`src/rtl/qpsk_frame_sync.sv`:
```
// ---------------------------------------------------------------------------
// qpsk_frame_sync
//
// Hard-decision QPSK frame synchroniser. Each valid symbol is sliced to a
// dibit {sign(I), sign(Q)} and shifted into a 32-bit window. While searching,
// the window (including the current symbol) is compared against the attached
// sync marker and its complement by Hamming distance. Once locked, the
// following FRAME_BYTES bytes are assembled MSB-first (phase-corrected when
// the complement marker was seen) and pushed into a small output FIFO with a
// valid/ready pop interface.
//
// Ports
//   clk        : clock
//   rst        : asynchronous active-high reset
//   I_in, Q_in : signed I/Q symbols (DATA_WIDTH bits)
//   valid_in   : I_in/Q_in carry a symbol this cycle (no backpressure)
//   byte_out   : FIFO head byte (0 when empty)
//   byte_valid : FIFO not empty
//   byte_ready : consumer accepts byte_out
//   locked     : frame state is LOCKED
//   inverted   : current frame was acquired on the complemented marker
//   overflow   : sticky, a completed byte was dropped on a full FIFO
// ---------------------------------------------------------------------------
module qpsk_frame_sync #(
    parameter int unsigned DATA_WIDTH  = 16,
    parameter logic [31:0] SYNC_WORD   = 32'h1ACFFC1D,
    parameter int unsigned MAX_ERR     = 2,
    parameter int unsigned FRAME_BYTES = 16,
    parameter int unsigned FIFO_DEPTH  = 4
) (
    input  logic                  clk,
    input  logic                  rst,
    input  logic [DATA_WIDTH-1:0] I_in,
    input  logic [DATA_WIDTH-1:0] Q_in,
    input  logic                  valid_in,
    output logic [7:0]            byte_out,
    output logic                  byte_valid,
    input  logic                  byte_ready,
    output logic                  locked,
    output logic                  inverted,
    output logic                  overflow
);

    localparam logic [0:0] S_SEARCH = 1'b0;
    localparam logic [0:0] S_LOCKED = 1'b1;

    localparam int unsigned BCW = (FRAME_BYTES > 1) ? $clog2(FRAME_BYTES) : 1;
    localparam int unsigned PW  = (FIFO_DEPTH > 1) ? $clog2(FIFO_DEPTH) : 1;
    localparam int unsigned CW  = PW + 1;

    function automatic logic [5:0] f_popcount(input logic [31:0] v);
        logic [5:0] n;
        n = '0;
        for (int unsigned k = 0; k < 32; k++) begin
            n = n + {5'd0, v[k]};
        end
        return n;
    endfunction

    // Framing state
    logic [0:0]     r_state;
    logic [31:0]    r_shift;
    logic           r_inverted;
    logic [1:0]     r_dibit_cnt;
    logic [BCW-1:0] r_byte_cnt;
    logic [5:0]     r_byte_acc;

    // FIFO state
    logic [7:0]     r_mem [FIFO_DEPTH];
    logic [PW-1:0]  r_wptr;
    logic [PW-1:0]  r_rptr;
    logic [CW-1:0]  r_count;
    logic           r_overflow;

    logic [1:0]     w_dibit;
    logic [1:0]     w_data_dibit;
    logic [31:0]    w_next_shift;
    logic [5:0]     w_dist_true;
    logic [5:0]     w_dist_inv;
    logic           w_match_true;
    logic           w_match_inv;
    logic           w_push;
    logic [7:0]     w_byte;
    logic           w_frame_end;
    logic           w_full;
    logic           w_pop;
    logic           w_wr;

    // Signed compare slices on the sign bit; a zero sample decides as 0.
    assign w_dibit      = {($signed(I_in) < 0), ($signed(Q_in) < 0)};
    assign w_data_dibit = w_dibit ^ {r_inverted, r_inverted};
    assign w_next_shift = {r_shift[29:0], w_dibit};

    assign w_dist_true  = f_popcount(w_next_shift ^ SYNC_WORD);
    assign w_dist_inv   = f_popcount(w_next_shift ^ ~SYNC_WORD);
    assign w_match_true = (w_dist_true <= 6'(MAX_ERR));
    assign w_match_inv  = (w_dist_inv  <= 6'(MAX_ERR));

    assign w_push      = valid_in && (r_state == S_LOCKED) && (r_dibit_cnt == 2'd3);
    assign w_byte      = {r_byte_acc, w_data_dibit};
    assign w_frame_end = w_push && (r_byte_cnt == BCW'(FRAME_BYTES - 1));

    assign w_full = (r_count == CW'(FIFO_DEPTH));
    assign w_pop  = byte_valid && byte_ready;
    // A same-edge pop frees the slot, so a push on a full FIFO still lands.
    assign w_wr   = w_push && (!w_full || w_pop);

    // -----------------------------------------------------------------------
    // Framing FSM, shift window and byte assembly
    // -----------------------------------------------------------------------
    always_ff @(posedge clk or posedge rst) begin
        if (rst) begin
            r_state     <= S_SEARCH;
            r_shift     <= '0;
            r_inverted  <= 1'b0;
            r_dibit_cnt <= '0;
            r_byte_cnt  <= '0;
            r_byte_acc  <= '0;
        end else if (valid_in) begin
            r_shift <= w_next_shift;
            if (r_state == S_SEARCH) begin
                r_dibit_cnt <= '0;
                r_byte_cnt  <= '0;
                if (w_match_true) begin
                    r_state    <= S_LOCKED;
                    r_inverted <= 1'b0;
                end else if (w_match_inv) begin
                    r_state    <= S_LOCKED;
                    r_inverted <= 1'b1;
                end
            end else begin
                r_byte_acc  <= {r_byte_acc[3:0], w_data_dibit};
                r_dibit_cnt <= r_dibit_cnt + 2'd1;
                if (w_push) begin
                    r_byte_cnt <= r_byte_cnt + BCW'(1);
                end
                if (w_frame_end) begin
                    r_state     <= S_SEARCH;
                    r_inverted  <= 1'b0;
                    r_dibit_cnt <= '0;
                    r_byte_cnt  <= '0;
                end
            end
        end
    end

    // -----------------------------------------------------------------------
    // Output FIFO
    // -----------------------------------------------------------------------
    always_ff @(posedge clk) begin
        if (w_wr) begin
            r_mem[r_wptr] <= w_byte;
        end
    end

    always_ff @(posedge clk or posedge rst) begin
        if (rst) begin
            r_wptr     <= '0;
            r_rptr     <= '0;
            r_count    <= '0;
            r_overflow <= 1'b0;
        end else begin
            if (w_wr) begin
                r_wptr <= r_wptr + PW'(1);
            end
            if (w_pop) begin
                r_rptr <= r_rptr + PW'(1);
            end
            case ({w_wr, w_pop})
                2'b10:   r_count <= r_count + CW'(1);
                2'b01:   r_count <= r_count - CW'(1);
                default: r_count <= r_count;
            endcase
            if (w_push && w_full && !w_pop) begin
                r_overflow <= 1'b1;
            end
        end
    end

    // Head byte is gated so it reads 0 while the FIFO is empty or in reset.
    assign byte_valid = (r_count != '0);
    assign byte_out   = byte_valid ? r_mem[r_rptr] : 8'h00;
    assign locked     = (r_state == S_LOCKED);
    assign inverted   = r_inverted;
    assign overflow   = r_overflow;

endmodule

```
`config.mk`:
```
export PLATFORM = ihp-sg13g2
export DESIGN_NAME = qpsk_frame_sync
export DESIGN_NICKNAME = d
export VERILOG_FILES = /design/src/rtl/qpsk_frame_sync.sv
export SDC_FILE = /design/constraint.sdc
export NUM_CORES = 1
export LEC_CHECK = 0
export ABC_AREA = 1
export BUFFER_PORTS_ARGS = -buffer_cell sg13g2_buf_1
export CORE_MARGIN = 20
export CORE_UTILIZATION = 45
export CTS_CLUSTER_DIAMETER = 200
export DETAILED_ROUTE_END_ITERATION = 7
export GPL_TIMING_DRIVEN = 0
export HOLD_SLACK_MARGIN = 0.1
export PLACE_DENSITY_LB_ADDON = 0.12
export SETUP_SLACK_MARGIN = 0.05
export SLEW_MARGIN = 20
export SYNTH_ARGS = -nofsm -noshare
export SYNTH_HDL_FRONTEND = slang
export SYNTH_SLANG_ARGS = --single-unit
```
`constraint.sdc`:
```
create_clock -name clk -period 2.85 [get_ports clk]
set_input_delay 0.4275 -clock clk [delete_from_list [all_inputs] [get_ports clk]]
set_output_delay 0.4275 -clock clk [all_outputs]
set_load 0.05 [all_outputs]
```
==> summary.txt, run 1 <==
Power
  • Maximum vdd ir drop: 18.48 mV
  • Clock network power share: 19.7%
  • Gate power share: 47.6%
  • Int Pwr: 3.930 mW
  • Sequential share of power: 32.8%
  • Sw frac: 38.18%
  • Net Switching: 2.428 mW
  • Pleak: 677.9 nW
  • Power per Cell Area: 556.9 nW/um2
  • Total power: 6.359 mW

Clock tree
  • Clk root buf: buf_8
  • Clk buf depth: 2
  • Clk sinks: 84
  • Clock latency on the worst-skew pair: 300 ps
  • Clock transition at path regs: 30 ps
  • # resized after CTS: 0
  • CTS tree: done
  • CTS Hold Bufs: 0
  • CTS Buf Count: 17
  • Post-CTS Setup Inserts: 0
  • H-Tree Depth: 4

Floorplanning
  • Die W: 189.8 um
  • Die height: 189.8 um
  • Starting Density: 47.08%
  • Die area: 36020 um2
  • Ports: 48
  • Core ar.: 21440 um2
  • Row count: 38
  • # Taps: 0

Layout
  • Final Cell Area: 11420 um2
  • End-of-flow core utilization: 53.25%
  • Layout cell share with drive strength beyond 1: 7.963%
  • Nets: 880
  • Filler cells: 1276
  • Area grow syn2layout: 13.10%
  • ANT cells: 0
  • Final non-filler cell total: 854

Drt
  • Metal2 Wirelength: 9683 um
  • Post-Route WL: 19410 um
  • Metal3 WL post-DR: 9265 um
  • Vias per cell: 5.708
  • Metal4 wire length: 465 um
  • Vias: 4875
  • Initial DRC Count: 233
  • TritonRoute pass-1 iters: 4
  • # DRC: 0
  • WL/cell: 22.73 um
  • Routed Antenna Nets: 0

Setup path
  • R2R cell count: 25
  • Crit path top cell by count: nand2_1
  • Critical Path Source Type: flop
  • CP max stage cell: dfrbpq_1
  • Crit path max fanout: 7
  • CP peak stage delay: 180 ps
  • Crit end category: flop
  • Critical path class: flop to flop
  • Critical path data arrival time: 2690 ps
  • R2R Setup Slk: 350 ps
  • Reg2reg end: inverted
  • Critical Path RT: 3040 ps
  • RR Startpoint: r_shift[3]

Placed design
  • I/O Buffers: 14
  • Placer congestion estimate: 0.4729
  • Placement Cell Area: 10600 um2
  • DPL Wire Length: 15520 um
  • Worst slack at placement: 175.2 ps
  • Dpl cells: 825

Global route
  • Remaining global-route overflow: 0
  • Gr usage total: 7.471%
  • Initial antenna violation count: 0
  • First-pass GRT wire length: 30770 um
  • Vias in the first global route: 4842
  • Pin count of the biggest net entering global routing: 17

Synthesis
  • Top-area cell type share of the netlist area: 40.76%
  • List of most frequent post-synthesis cells: nand2_1 (145), inv_1 (98), dfrbpq_1 (84), a21oi_1 (67), xnor2_1 (63)
  • Ys Warns: 1
  • Sequential fraction of the synthesis area: 40.76%
  • Synth area leaders: dfrbpq_1 (41%), nand2_1 (10%), xnor2_1 (9.1%), a21oi_1 (6.0%), o21ai_1 (5.6%)
  • Largest area contributor in the netlist: dfrbpq_1
  • #FFs+latches synth: 84
  • Synthesized area per cell: 13.37 um2
  • Dominant synthesized flop cell: dfrbpq_1
  • Synth unique cells: 30
  • Count leader, synth: nand2_1
  • Mapped Area: 10100 um2
  • Post-Syn Instances: 755

Timing
  • Final slew viol count: 0
  • Max_slew headroom: 75.77%
  • Final Hold Fails: 0
  • Pins over their fanout limit: 1
  • Worst hold slack: 284.2 ps
  • Final setup fails: 0
  • Period Utilization, post-route: 87.71%
  • Final WS setup: 350.4 ps
  • F_max: 400.1 MHz
  • Minimum clock period: 2500 ps
  • Worst Max-Slew Pin Slew: 607.6 ps
  • Final setup TNS: 0 ps
  • Clk_skew: 6.423 ps
  • RSZ-0062 raised after global routing: false

Hold path
  • Hold Path Class: flop to flop
  • Hold EP: r_byte_cnt[3]
  • Origin of the worst min-delay path: r_byte_cnt[3]
  • Worst hold stages: 2

Run status
  • Status: finished, violations left
  • Failing checks: max-fanout violations

Flow run
  • Max Cap Violations: 0
[sequential cells by signal, indices dropped and copies added (netlist names)]
signal and flops:
overflow 1, r_wptr 2, r_byte_acc 6, locked 1, r_rptr 2, r_dibit_cnt 2
inverted 1, r_shift 30, r_mem 32, r_count 3, r_byte_cnt 4
[critical path, delay by kind of cell, from the launching register on]
family / cells / cell delay [ps]
AND/OR/NAND/NOR: 17 / 1310
buffers and inverters: 4 / 260
XOR/XNOR: 3 / 460
flip-flops: 1 / 180
AO/OA/AOI/OAI: 1 / 160
[power by group through the flow]
stage	registers, mW	clock network (mW)	logic (mW)
6_report	2.08	1.25	3.02
3_5_place_dp	2.10	0	3.02
4_1_cts	2.08	1.27	3.04
3_3_place_gp	2.09	0	2.89
2_1_floorplan	2.08	0	2.43
5_1_grt	2.11	1.32	3.38
[worst max path at each step]
stage	startpoint	end	depth (start not counted)
after CTS	r_shift[3]	inverted	25
after floorplan	I_in[15]	locked	21
after detailed placement	valid_in	r_mem[1][1]	10
final	r_shift[3]	inverted	25
after global routing	r_shift[3]	inverted	25
after global placement	I_in[15]	inverted	24
[layout by cell type (no fill, tap or decap), types with 24 or more instances in the layout]
cell type and n:
dfrbpq_1 84, nand3_1 47, buf_1 55, a21oi_1 67, inv_1 110, nand2_2 27, tiehi 32, o21ai_1 62
xnor2_1 63, nand2b_1 24, nand2_1 145, nor2_1 59
[routing by layer]
metal   vias up  global-route usage (%)  share of wire [%]
Metal1     2616                       -                  -
Metal2     2164                   17.51                 50
Metal3       95                   12.86                 48
Metal4        0                       0                2.4
Metal5        -                       0                  0
[layout make-up]
cell class	instances	area, um2	share of cell area [%]
multi-input cells	547	5155	45.15
flip-flops and latches	84	4115	36.04
clock buffers	17	749.3	6.563
inverters	102	562.5	4.926
repair buffers	39	283.0	2.479
plain buffers	21	255.8	2.241
tie cells	32	232.2	2.034
clock inverters	12	65.32	0.5721
[logic make-up after synthesis]
| logic type | count (synthesis) | synth area share [%] |
|---|---|---|
| xor gates and xnor gates | 70 | 10.06 |
| and+or+nand+nor | 334 | 27.26 |
| other | 1 | 0.07189 |
| buffers and inverters | 123 | 8.106 |
| DFF | 84 | 40.76 |
| AOI/OAI and AO/OA | 139 | 13.01 |
| muxes | 4 | 0.7189 |
Note: power is estimated with default switching activity, not from simulation.
==> run 2, diff against run 1 <==
--- a/config.mk
+++ b/config.mk
@@ -8,7 +8,7 @@
 export ABC_AREA = 1
 export BUFFER_PORTS_ARGS = -buffer_cell sg13g2_buf_1
 export CORE_MARGIN = 20
-export CORE_UTILIZATION = 45
+export CORE_UTILIZATION = 61
 export CTS_CLUSTER_DIAMETER = 200
 export DETAILED_ROUTE_END_ITERATION = 7
 export GPL_TIMING_DRIVEN = 0
==> run 2 against run 1 <==
Against the previous run: the run still ends with max-fanout violations unresolved; total power fell by 7.5%; first-iteration DRC count rose by 24%; final cell count did not move; hold slack got worse by 5.2 ps; sequential cell count did not move.
==> summary.txt, run 2 (same netlist as run 1, synthesis figures left out) <==
Clock tree
  • CTS tree: done
  • Post-CTS Setup Inserts: 0
  • Clock transition at path regs: 40 ps
  • H-Tree Depth: 4
  • CTS Hold Bufs: 0
  • Clock latency on the worst-skew pair: 340 ps
  • Clk root buf: buf_4
  • Clk sinks: 84
  • Clk buf depth: 2
  • CTS Buf Count: 17
  • # resized after CTS: 0

Power
  • Gate power share: 51.6%
  • Clock network power share: 12.9%
  • Net Switching: 2.374 mW
  • Maximum vdd ir drop: 18.89 mV
  • Sequential share of power: 35.4%
  • Int Pwr: 3.511 mW
  • Total power: 5.885 mW
  • Power per Cell Area: 532.1 nW/um2
  • Pleak: 363.1 nW
  • Sw frac: 40.34%

Placed design
  • Placer congestion estimate: 0.4866
  • I/O Buffers: 14
  • DPL Wire Length: 14960 um

Floorplanning
  • Die area: 28440 um2
  • Row count: 33
  • Starting Density: 63.15%
  • # Taps: 0
  • Ports: 48
  • Core ar.: 15990 um2
  • Die W: 168.6 um
  • Die height: 168.6 um

Flow run
  • Max Cap Violations: 0

Setup path
  • Crit path top cell by count: nand2_1
  • CP max stage cell: dfrbpq_1
  • Crit end category: flop
  • Critical Path RT: 3070 ps
  • Critical Path Source Type: flop
  • R2R cell count: 26
  • Crit path max fanout: 5
  • CP peak stage delay: 240 ps
  • Critical path data arrival time: 2680 ps
  • Critical path class: flop to flop

Drt
  • Routed Antenna Nets: 0
  • # DRC: 0
  • Vias per cell: 5.770
  • Vias: 4928
  • Post-Route WL: 18960 um
  • TritonRoute pass-1 iters: 5
  • Initial DRC Count: 290
  • WL/cell: 22.20 um

Layout
  • End-of-flow core utilization: 69.19%
  • Nets: 880
  • Filler cells: 804
  • Flip-flop count of the largest register after layout: 32
  • Most common cell after layout, fill and taps aside: nand2_1
  • Area grow syn2layout: 9.562%
  • Top reg by flops: r_mem
  • ANT cells: 0
  • Most frequent cells in the layout: nand2_1 (145), inv_1 (110), dfrbpq_1 (84), a21oi_1 (67), xnor2_1 (63)
  • Largest regs: r_mem: 32 flops, r_shift: 30 flops, r_byte_acc: 6 flops
  • Layout cell share with drive strength beyond 1: 7.963%

Timing
  • F_max: 406.8 MHz
  • Final slew viol count: 0
  • Worst Max-Slew Pin Slew: 598.0 ps
  • Minimum clock period: 2459 ps
  • Final setup TNS: 0 ps
  • Period Utilization, post-route: 86.26%
  • Clk_skew: 8.637 ps
  • Final Hold Fails: 0
  • Final setup fails: 0
  • Pins over their fanout limit: 1
  • RSZ-0062 raised after global routing: false
  • Max_slew headroom: 76.15%
  • Worst hold slack: 279.0 ps

Global route
  • First-pass GRT wire length: 30480 um
  • Gr usage total: 9.345%
  • Pin count of the biggest net entering global routing: 17
  • Vias in the first global route: 4881
  • Remaining global-route overflow: 0
  • Initial antenna violation count: 0

Run status
  • Status: finished, violations left
  • Failing checks: max-fanout violations

Hold path
  • Hold Path Class: input port to flop
  • Worst hold stages: 3
## run 2: changes by cell type in the layout (fill, tap and decap cells not counted)
cell and delta:
buf_16 -16, buf_8 +15, buf_4 +1
## run 2: final timing paths
| path | start | endpoint | slack (ps) |
|---|---|---|---|
| setup / recovery | r_shift[0] | inverted | 390 |
| hold reg to reg | r_byte_cnt[3] | r_byte_cnt[3] | 280 |
| max in group asynchronous | rst | r_shift[18] | 1750 |
| setup reg to reg | r_shift[0] | inverted | 390 |
| min in group asynchronous | rst | r_shift[22] | 520 |
| hold / removal | I_in[15] | r_shift[1] | 280 |
## run 2: final cells by class
cell class / count / area, um2 / area share (%)
Multi-Input combinational cell: 547 / 5155 / 46.60
Clock buffer: 17 / 391.9 / 3.543
Clock inverter: 12 / 65.32 / 0.5906
Sequential cell: 84 / 4115 / 37.20
Tie cell: 32 / 232.2 / 2.100
Timing Repair Buffer: 39 / 283.0 / 2.559
Inverter: 102 / 562.5 / 5.085
Buffer: 21 / 255.8 / 2.313
## run 2: worst max-delay path, delay by kind of cell (launching register included)
| kind | cells | cell delay, ps |
|---|---|---|
| AOI/OAI and AO/OA | 2 | 230 |
| buffers and inverters | 2 | 160 |
| DFF | 1 | 240 |
| and+or+nand+nor | 22 | 1710 |
## run 2: stage by stage
stage | instance area (um2) | setup slack (ps) | cells
2_1_floorplan | 10320 | 537.4 | 786
6_report | 11060 | 391.5 | 854
3_3_place_gp | 10420 | 281.2 | 800
4_1_cts | 11060 | 366.9 | 854
3_5_place_dp | 10600 | 183.7 | 825
5_1_grt | 11060 | 55.08 | 854
## run 2: per-layer routing
layer   GRT usage [%]  routed length, um
Metal4         0.1446                782
Metal3          15.35               8696
Metal5              0                  0
Metal2          22.75               9484
## run 2: power groups by stage
stage	logic, mW	registers, mW	clock network (mW)
2_1_floorplan	2.43	2.08	0
3_3_place_gp	2.86	2.09	0
3_5_place_dp	3.01	2.10	0
4_1_cts	3.03	2.08	0.765
5_1_grt	3.38	2.11	0.809
6_report	3.04	2.09	0.760
==> run 3, diff against run 2 <==
--- a/config.mk
+++ b/config.mk
@@ -13,7 +13,7 @@
 export DETAILED_ROUTE_END_ITERATION = 7
 export GPL_TIMING_DRIVEN = 0
 export HOLD_SLACK_MARGIN = 0.1
-export PLACE_DENSITY_LB_ADDON = 0.12
+export PLACE_DENSITY = 0.83
 export SETUP_SLACK_MARGIN = 0.05
 export SLEW_MARGIN = 20
 export SYNTH_ARGS = -nofsm -noshare
==> run 3 against run 2 <==
Against the previous run: the run still ends with max-fanout violations unresolved; utilization about the same; clock power is essentially flat; combinational power is 1% higher; setup slack worse by 30 ps; global-route usage grew 0.056 points; sequential cell count unchanged; critical endpoint unchanged; highest routed layer unchanged.
==> summary.txt, run 3 (same netlist as run 1, synthesis figures left out) <==
Run status
  • Status: finished, violations left
  • Failing checks: max-fanout violations

Setup path
  • RR Startpoint: r_shift[10]
  • Crit path max fanout: 5
  • Worst Setup SP: r_shift[10]
  • Critical path data arrival time: 2710 ps
  • Crit end category: flop
  • Setup crit end: inverted
  • Critical path class: flop to flop
  • R2R cell count: 18
  • Critical Path RT: 3070 ps
  • Critical Path Source Type: flop
  • R2R Setup Slk: 360 ps
  • Reg2reg end: inverted

Floorplanning
  • Core ar.: 15990 um2
  • Ports: 48
  • Row count: 33
  • Die area: 28440 um2
  • Starting Density: 63.15%
  • Die W: 168.6 um
  • # Taps: 0
  • Die height: 168.6 um

Timing
  • Max_slew headroom: 73.41%
  • Worst Max-Slew Pin Slew: 666.7 ps
  • Pins over their fanout limit: 1
  • F_max: 401.8 MHz
  • Period Utilization, post-route: 87.32%
  • Clk_skew: 3.377 ps
  • Final setup TNS: 0 ps
  • Worst hold slack: 265.9 ps
  • RSZ-0062 raised after global routing: false
  • Final setup fails: 0
  • Final slew viol count: 0
  • Final Hold Fails: 0
  • Minimum clock period: 2489 ps
  • Final WS setup: 361.3 ps

Clock tree
  • CTS Hold Bufs: 0
  • Clk sinks: 84
  • H-Tree Depth: 4
  • Clock latency on the worst-skew pair: 330 ps
  • Clk root buf: buf_4
  • Clock transition at path regs: 40 ps
  • # resized after CTS: 0
  • CTS tree: done
  • CTS Buf Count: 17
  • Clk buf depth: 2
  • Post-CTS Setup Inserts: 0

Drt
  • Vias: 5110
  • Post-Route WL: 19080 um
  • WL/cell: 22.31 um
  • Vias per cell: 5.977
  • Initial DRC Count: 235
  • TritonRoute pass-1 iters: 4
  • # DRC: 0
  • Routed Antenna Nets: 0

Layout
  • Area grow syn2layout: 9.633%
  • Final Cell Area: 11070 um2
  • Layout cell share with drive strength beyond 1: 7.953%
  • Most frequent cells in the layout: nand2_1 (145), inv_1 (110), dfrbpq_1 (84), a21oi_1 (67), xnor2_1 (63)
  • Largest regs: r_mem: 32 flops, r_shift: 30 flops, r_byte_acc: 6 flops
  • Most common cell after layout, fill and taps aside: nand2_1
  • Filler cells: 796
  • Top reg by flops: r_mem
  • ANT cells: 0
  • Nets: 881
  • Sequential cell area: 4115 um2
  • Flip-flop count of the largest register after layout: 32
  • Multi-input logic area: 5155 um2

Placed design
  • Placement Cell Area: 10610 um2
  • I/O Buffers: 14
  • DPL Wire Length: 15210 um
  • Placer congestion estimate: 0.4699
  • Worst slack at placement: 124.4 ps

Hold path
  • Hold Path Class: input port to flop

Flow run
  • Max Cap Violations: 0

Power
  • Maximum vdd ir drop: 15.02 mV
  • Pleak: 366.3 nW
  • Power per Cell Area: 535.3 nW/um2

Global route
  • Gr usage total: 9.401%
  • Remaining global-route overflow: 0
  • First-pass GRT wire length: 31230 um
  • Initial antenna violation count: 0
  • Vias in the first global route: 4990
  • Pin count of the biggest net entering global routing: 17
[run 3: changes by cell type in the layout (fill, tap and decap cells not counted), sizes merged]
cell and delta:
buf +1
[run 3: final cells by class]
class | count | area share [%]
tie | 32 | 2.098
timing repair buffer | 40 | 2.623
clock buffer | 17 | 3.541
sequential | 84 | 37.18
inverter | 102 | 5.082
multi-input combinational | 547 | 46.57
buffer | 21 | 2.311
clock inverter | 12 | 0.5902
[run 3: worst max-delay path, cell delays in order, from the launching register on]
cell	delay (ps)
dfrbpq_1	250
xnor2_1	140
xnor2_1	170
xnor2_1	150
xnor2_1	150
xnor2_1	150
xnor2_1	210
a21oi_1	150
inv_1	60
nand2_1	100
nand3_1	80
nor2b_1	120
nand2_1	70
nor2_1	90
nor2b_1	200
nand2_1	90
nand2_1	50
nand2_1	50
nor2b_2	90
[run 3: power by group]
part,internal [mW],total [mW],switching [mW]
sequential,1.95,2.09,0.142
clock,0.436,0.759,0.323
combinational,1.13,3.08,1.95
total,3.51,5.92,2.41
[run 3: per-layer routing]
metal	track usage, %	wire length [um]	up-vias
Metal1	-	-	2622
Metal2	24.32	9898	2314
Metal3	14.41	8334	174
Metal4	0.06426	844	0
Metal5	0	0	-
[run 3: through the flow]
stage / utilization [%] / instances / total power, mW
3_5_place_dp: 66.37 / 826 / 5.122
6_report: 69.23 / 855 / 5.925
3_3_place_gp: 65.19 / 800 / 4.926
4_1_cts: 69.23 / 855 / 5.891
2_1_floorplan: - / 786 / 4.513
5_1_grt: 69.23 / 855 / 6.310
[run 3: worst min-delay path by stage]
| stage | startpoint | end | slack [ps] | cells past startpoint |
|---|---|---|---|---|
| after CTS | I_in[15] | r_shift[1] | 260 | 3 |
| after detailed placement | r_byte_cnt[3] | r_byte_cnt[3] | 270 | 2 |
| after floorplan | r_byte_cnt[3] | r_byte_cnt[3] | 260 | 2 |
| after global placement | overflow | overflow | 270 | 1 |
| final | I_in[15] | r_shift[1] | 270 | 3 |
| after global routing | I_in[15] | r_shift[1] | 270 | 3 |
